`src/rtl/conf_int_add_pipe.sv`:
```
// conf_int_add_pipe
//   Two-stage pipelined unsigned adder/accumulator operating on the OP_BITWIDTH
//   most-significant bits of DATA_PATH_BITWIDTH-wide operands. The lower operand
//   bits are discarded, and the result is returned left-aligned with zero fill.
//   A valid/ready handshake is used on both sides, and the pipeline holds at most two beats.
//
// Parameters
//   DATA_PATH_BITWIDTH : width of a, b and c
//   OP_BITWIDTH        : number of MSBs actually added (1..DATA_PATH_BITWIDTH)
//
// Ports
//   clk, rst            : clock, asynchronous active-high reset
//   in_valid / in_ready : input handshake for operands a, b, mode and acc_clr
//   a, b                : operands (b is ignored in accumulate mode)
//   mode                : 0 = a+b, 1 = acc+a (sampled per beat)
//   acc_clr             : clears the accumulator at the next edge
//   out_valid/out_ready : output handshake for c and cout
//   c                   : result {res, zeros}
//   cout                : carry out of the OP_BITWIDTH field
//
// Configuration
//   CONF_INT_ADD_SAT_EN : when defined, an overflowing sum saturates to all ones
//                         (result and accumulator); otherwise the sum wraps.
module conf_int_add_pipe #(
  parameter int DATA_PATH_BITWIDTH = 16,
  parameter int OP_BITWIDTH        = 16
) (
  input  logic                          clk,
  input  logic                          rst,
  input  logic                          in_valid,
  output logic                          in_ready,
  input  logic [DATA_PATH_BITWIDTH-1:0] a,
  input  logic [DATA_PATH_BITWIDTH-1:0] b,
  input  logic                          mode,
  input  logic                          acc_clr,
  output logic                          out_valid,
  input  logic                          out_ready,
  output logic [DATA_PATH_BITWIDTH-1:0] c,
  output logic                          cout
);

  localparam int DW = DATA_PATH_BITWIDTH;
  localparam int OW = OP_BITWIDTH;

  // Overflow handling. The carry bit is always preserved so that cout reports overflow.
  function automatic logic [OW:0] saturate(input logic [OW:0] s);
`ifdef CONF_INT_ADD_SAT_EN
    if (s[OW]) return {1'b1, {OW{1'b1}}};
`endif
    return s;
  endfunction

  // Place the OW-bit result in the MSBs of the data path and fill the rest with zeros.
  // This also handles DW == OW, where a zero-width fill would not be legal.
  function automatic logic [DW-1:0] align_msb(input logic [OW-1:0] r);
    logic [DW-1:0] v;
    v            = '0;
    v[DW-1 -: OW] = r;
    return v;
  endfunction

  logic          vld_p1_q, vld_p1_d;
  logic          vld_p2_q, vld_p2_d;
  logic [OW-1:0] a_t_p1_q, a_t_p1_d;
  logic [OW-1:0] b_t_p1_q, b_t_p1_d;
  logic          mode_p1_q, mode_p1_d;
  logic [DW-1:0] c_q, c_d;
  logic          cout_q, cout_d;
  logic [OW-1:0] acc_q, acc_d;

  logic          s2_ready;
  logic          adv_p1;
  logic          in_xfer;
  logic [OW-1:0] acc_eff;
  logic [OW:0]   sum_p1;
  logic [OW:0]   sat_p1;
  logic [OW-1:0] res_p1;

  // Truncated operand LSBs are intentionally dropped.
  logic unused_operand_bits;
  assign unused_operand_bits = ^{a, b};

  always_comb begin
    s2_ready = !vld_p2_q || out_ready;
    adv_p1   = vld_p1_q && s2_ready;
    // Equivalent to !S1_valid || !S2_valid || out_ready; forced low while in reset.
    in_ready = !rst && (!vld_p1_q || s2_ready);
    in_xfer  = in_valid && in_ready;

    // Stage boundary 0 -> 1: capture the truncated operands and the mode.
    vld_p1_d  = vld_p1_q;
    a_t_p1_d  = a_t_p1_q;
    b_t_p1_d  = b_t_p1_q;
    mode_p1_d = mode_p1_q;
    if (adv_p1) vld_p1_d = 1'b0;
    if (in_xfer) begin
      vld_p1_d  = 1'b1;
      a_t_p1_d  = a[DW-1 -: OW];
      b_t_p1_d  = b[DW-1 -: OW];
      mode_p1_d = mode;
    end

    // Stage boundary 1 -> 2: add, handle overflow, and register the result.
    // If a clear coincides with an advancing accumulate beat, that beat sees zero.
    acc_eff = acc_clr ? '0 : acc_q;
    if (mode_p1_q) sum_p1 = {1'b0, acc_eff} + {1'b0, a_t_p1_q};
    else           sum_p1 = {1'b0, a_t_p1_q} + {1'b0, b_t_p1_q};
    sat_p1 = saturate(sum_p1);
    res_p1 = sat_p1[OW-1:0];

    vld_p2_d = vld_p2_q;
    c_d      = c_q;
    cout_d   = cout_q;
    if (vld_p2_q && out_ready) vld_p2_d = 1'b0;
    if (adv_p1) begin
      vld_p2_d = 1'b1;
      c_d      = align_msb(res_p1);
      cout_d   = sat_p1[OW];
    end

    // Only accumulate beats that actually move into S2 write the accumulator.
    acc_d = acc_q;
    if (acc_clr) acc_d = '0;
    if (adv_p1 && mode_p1_q) acc_d = res_p1;
  end

  always_ff @(posedge clk or posedge rst) begin
    if (rst) begin
      vld_p1_q <= 1'b0;
      vld_p2_q <= 1'b0;
      c_q      <= '0;
      cout_q   <= 1'b0;
      acc_q    <= '0;
    end else begin
      vld_p1_q <= vld_p1_d;
      vld_p2_q <= vld_p2_d;
      c_q      <= c_d;
      cout_q   <= cout_d;
      acc_q    <= acc_d;
    end
  end

  // S1 operand registers are qualified by vld_p1_q and therefore need no reset.
  always_ff @(posedge clk) begin
    a_t_p1_q  <= a_t_p1_d;
    b_t_p1_q  <= b_t_p1_d;
    mode_p1_q <= mode_p1_d;
  end

  assign out_valid = vld_p2_q;
  assign c         = c_q;
  assign cout      = cout_q;

endmodule

```
`config.mk`:
```
export PLATFORM = asap7
export DESIGN_NAME = conf_int_add_pipe
export DESIGN_NICKNAME = d
export VERILOG_FILES = /design/src/rtl/conf_int_add_pipe.sv
export SDC_FILE = /design/constraint.sdc
export NUM_CORES = 1
export LEC_CHECK = 0
export ABC_AREA = 1
export ABC_CLOCK_PERIOD_IN_PS = 410
export BUFFER_PORTS_ARGS = -buffer_cell BUFx2_ASAP7_75t_R
export CORE_MARGIN = 1
export CORE_UTILIZATION = 55
export CORNER = TC
export CTS_BUF_LIST = BUFx4_ASAP7_75t_R BUFx8_ASAP7_75t_R
export DETAILED_ROUTE_END_ITERATION = 8
export GPL_TIMING_DRIVEN = 0
export PLACE_DENSITY = 0.77
export SLEW_MARGIN = 30
export SYNTH_ARGS = -nofsm -noshare
export SYNTH_HDL_FRONTEND = slang
export SYNTH_SLANG_ARGS = --single-unit
```
`constraint.sdc`:
```
# times in ps, capacitances in fF
create_clock -name clk -period 410 [get_ports clk]
set_input_delay 20.5 -clock clk [delete_from_list [all_inputs] [get_ports clk]]
set_output_delay 20.5 -clock clk [all_outputs]
set_load 2 [all_outputs]
```
==> flow_summary.ini <==
[status]
outcome = finished clean

[finish]
syn2layout_area_growth_pct = 21.62
multi_input_area_um2 = 39.91
regArea_um2 = 22.89
mostFrequentLayoutCell = BUFx2
final_cell_mix = 146 x BUFx2, 106 x NOR2x1, 57 x INVx1, 51 x AO21x1, 49 x NAND2x1
fillCellCount = 635
n_antenna_cell = 0
drive_above_1_share = 0.3376
nets = 736

[grt]
grt_pass1_vias = 4586
gr-total-overflow = 0
grt_max_degree = 36
grt_pass1_wl_mm = 2.078
gr-usage-all-layers = 0.09621

[power]
power.switching_mw = 0.3762
ir_worst_vdd_v = 0.005135
switching_share = 0.4252
p_per_area_mw_per_mm2 = 10770
pwr-share-seq = 0.312
p_clk_frac = 0.145
p_leak_nw = 57.46
finalPower_mw = 0.8848
power.internal_mw = 0.5085
combPwrFrac = 0.543

[synthesis]
synth_cell_types = 27
synthCells = 526
syn_avg_cell_area_um2 = 0.1284
ys_seq_area_frac = 0.3388
ys_warn_count = 1
netlist_area_um2 = 67.56
synth_seq_cells = 68

[detailed_routing]
antenna_left = 0
route.m3.wl_um = 618
drc = 0
highest_layer = M5
num_vias = 4700
drt_first_pass_iters = 4
drt_iter0_drc = 44
drt-m2-wl_um = 492
post_drt_wl_per_cell_um = 1.583
m4WireLength_um = 91
viasPerCell = 6.010
drt_wl_total_mm = 1.238

[sta]
slew_headroom = 0.5395
clock_skew_ps = 3.686
hold_viol_final = 0
setup_ws_ps = 30.84
setup_viol = 0
fin_tns_setup_ps = 0
final.min_clock_period_ps = 379.2
slew_violations = 0
rsz0062_at_grt = false
fin_crit_sh = 0.9248
worstMarginPinSlew_ps = 147.4
fmax_mhz = 2637

[clock_network]
clk_latency_ps = 62
cts_tree = built
clk_pin_slew_worst_paths_ps = 21
cts_buffer_depth = 2
root_buffer = BUFx4
clock-sinks = 68
cts_buffers = 9
htree_levels = 3
post-cts-setup-buffer-count = 0
cts_hold_buffers = 70
cts_resized = 0

[worst_setup_path]
arrival_ps = 423
reg2reg_depth = 12
endpoint_kind = flop
crit_fanout = 9
critPathLaunchType = flop
required_ps = 454
critPathKind = reg2reg
r2r_slack_ps = 31

[placement]
dpl.hpwl_um = 986.1
place_worst_setup_slack_ps = 30.48
port_buffers = 56
place.gp.congestion = 0.5736

[die]
dieArea_um2 = 171.2
initial_utilization = 0.5679
ios = 57
die-height_um = 13.08
die_x_um = 13.08
rows = 40
coreArea_um2 = 119.0

[min_path]
hold_path.class = in2reg
holdPathStages = 4

[flow_run]
maxCapViolations = 0
-- per-layer routing --
layer,vias up,global-route usage
M3,196,0.1969
M1,1951,-
M4,34,0.02511
M5,0,0.03009
M7,-,0
M6,0,0
M2,2519,0.2181
-- synth_stat cells --
master,n,share of area
AND2x2,5,0.0065
AND3x1,2,0.0026
AO21x1,51,0.066
AOI211x1,1,0.0026
AOI21x1,37,0.064
BUFx12f,1,0.0039
BUFx2,20,0.022
BUFx3,2,0.0026
BUFx4f,1,0.0017
BUFx6f,1,0.0022
DFFASRHQNx1,35,0.20
DFFHQNx1,33,0.14
FAx1,1,0.0030
INVx1,56,0.036
INVx2,2,0.0017
NAND2x1,49,0.063
NAND2x2,10,0.022
NAND3x1,8,0.019
NOR2x1,106,0.14
NOR2x2,14,0.030
OA21x2,7,0.011
OAI21x1,47,0.081
OR2x2,3,0.0039
TIEHIx1,1,0.00065
XNOR2x2,8,0.019
XOR2x1,3,0.0078
XOR2x2,22,0.052
-- stage by stage --
stage	cells	utilization	hold slack (ps)	cell area (µm²)
floorplan	560	-	17.27	69.05
global placement	696	0.6343	35.50	75.47
detailed placement	696	0.6344	36.49	75.48
CTS	782	0.6907	2.272	82.17
global route	782	0.6907	1.209	82.17
finish	782	0.6907	4.462	82.17
-- logic make-up after synthesis --
family / synth area share
AOI/OAI and AO/OA: 0.2242
and+or+nand+nor: 0.2844
buffers and inverters: 0.06992
adders and majority gates: 0.003021
xor gates and xnor gates: 0.07898
DFF: 0.3388
other: 0.0006474
-- final timing paths --
check,startpoint,end
setup / recovery,mode_p1_q$_DFFE_PP_,acc_q[10]$_DFF_PP0_
hold reg to reg,c[4]$_DFFE_PP0P_,c[4]$_DFFE_PP0P_
min in group asynchronous,rst,acc_q[1]$_DFF_PP0_
hold / removal,acc_clr,acc_q[11]$_DFF_PP0_
max in group asynchronous,rst,acc_q[4]$_DFF_PP0_
setup reg to reg,mode_p1_q$_DFFE_PP_,acc_q[10]$_DFF_PP0_
-- power by group through the flow --
stage	logic (mW)	registers (mW)	clock network [mW]
2_1_floorplan	0.401	0.280	0
3_3_place_gp	0.465	0.282	0
3_5_place_dp	0.470	0.282	0
4_1_cts	0.482	0.276	0.130
5_1_grt	0.505	0.279	0.137
6_report	0.480	0.276	0.128
-- state kept, by name, indices dropped and copies added (netlist names) --
name	flops
vld_p1_q	1
b_t_p1_q	16
c	16
out_valid	1
mode_p1_q	1
acc_q	16
a_t_p1_q	16
cout	1
-- critical path: stages, from the launching register on --
cell and delay [ps]:
DFFHQNx1 70, INVx2 39, NOR2x1 18, INVx1 17
AOI21x1 19, INVx1 17, FAx1 33, NAND3x1 33
OAI21x1 21, AOI21x1 29, OAI21x1 17, XOR2x2 33
AOI21x1 13
-- cell type report --
class | count | area share
multi-input cells | 374 | 0.4856
flip-flops and latches | 68 | 0.2786
repair buffers | 126 | 0.1118
inverters | 58 | 0.03141
well taps | 80 | 0.02839
plain buffers | 25 | 0.02626
tie cells | 35 | 0.01863
clock buffers | 12 | 0.01668
clock inverters | 4 | 0.002661
No activity file was read; power rests on OpenSTA's default activity.
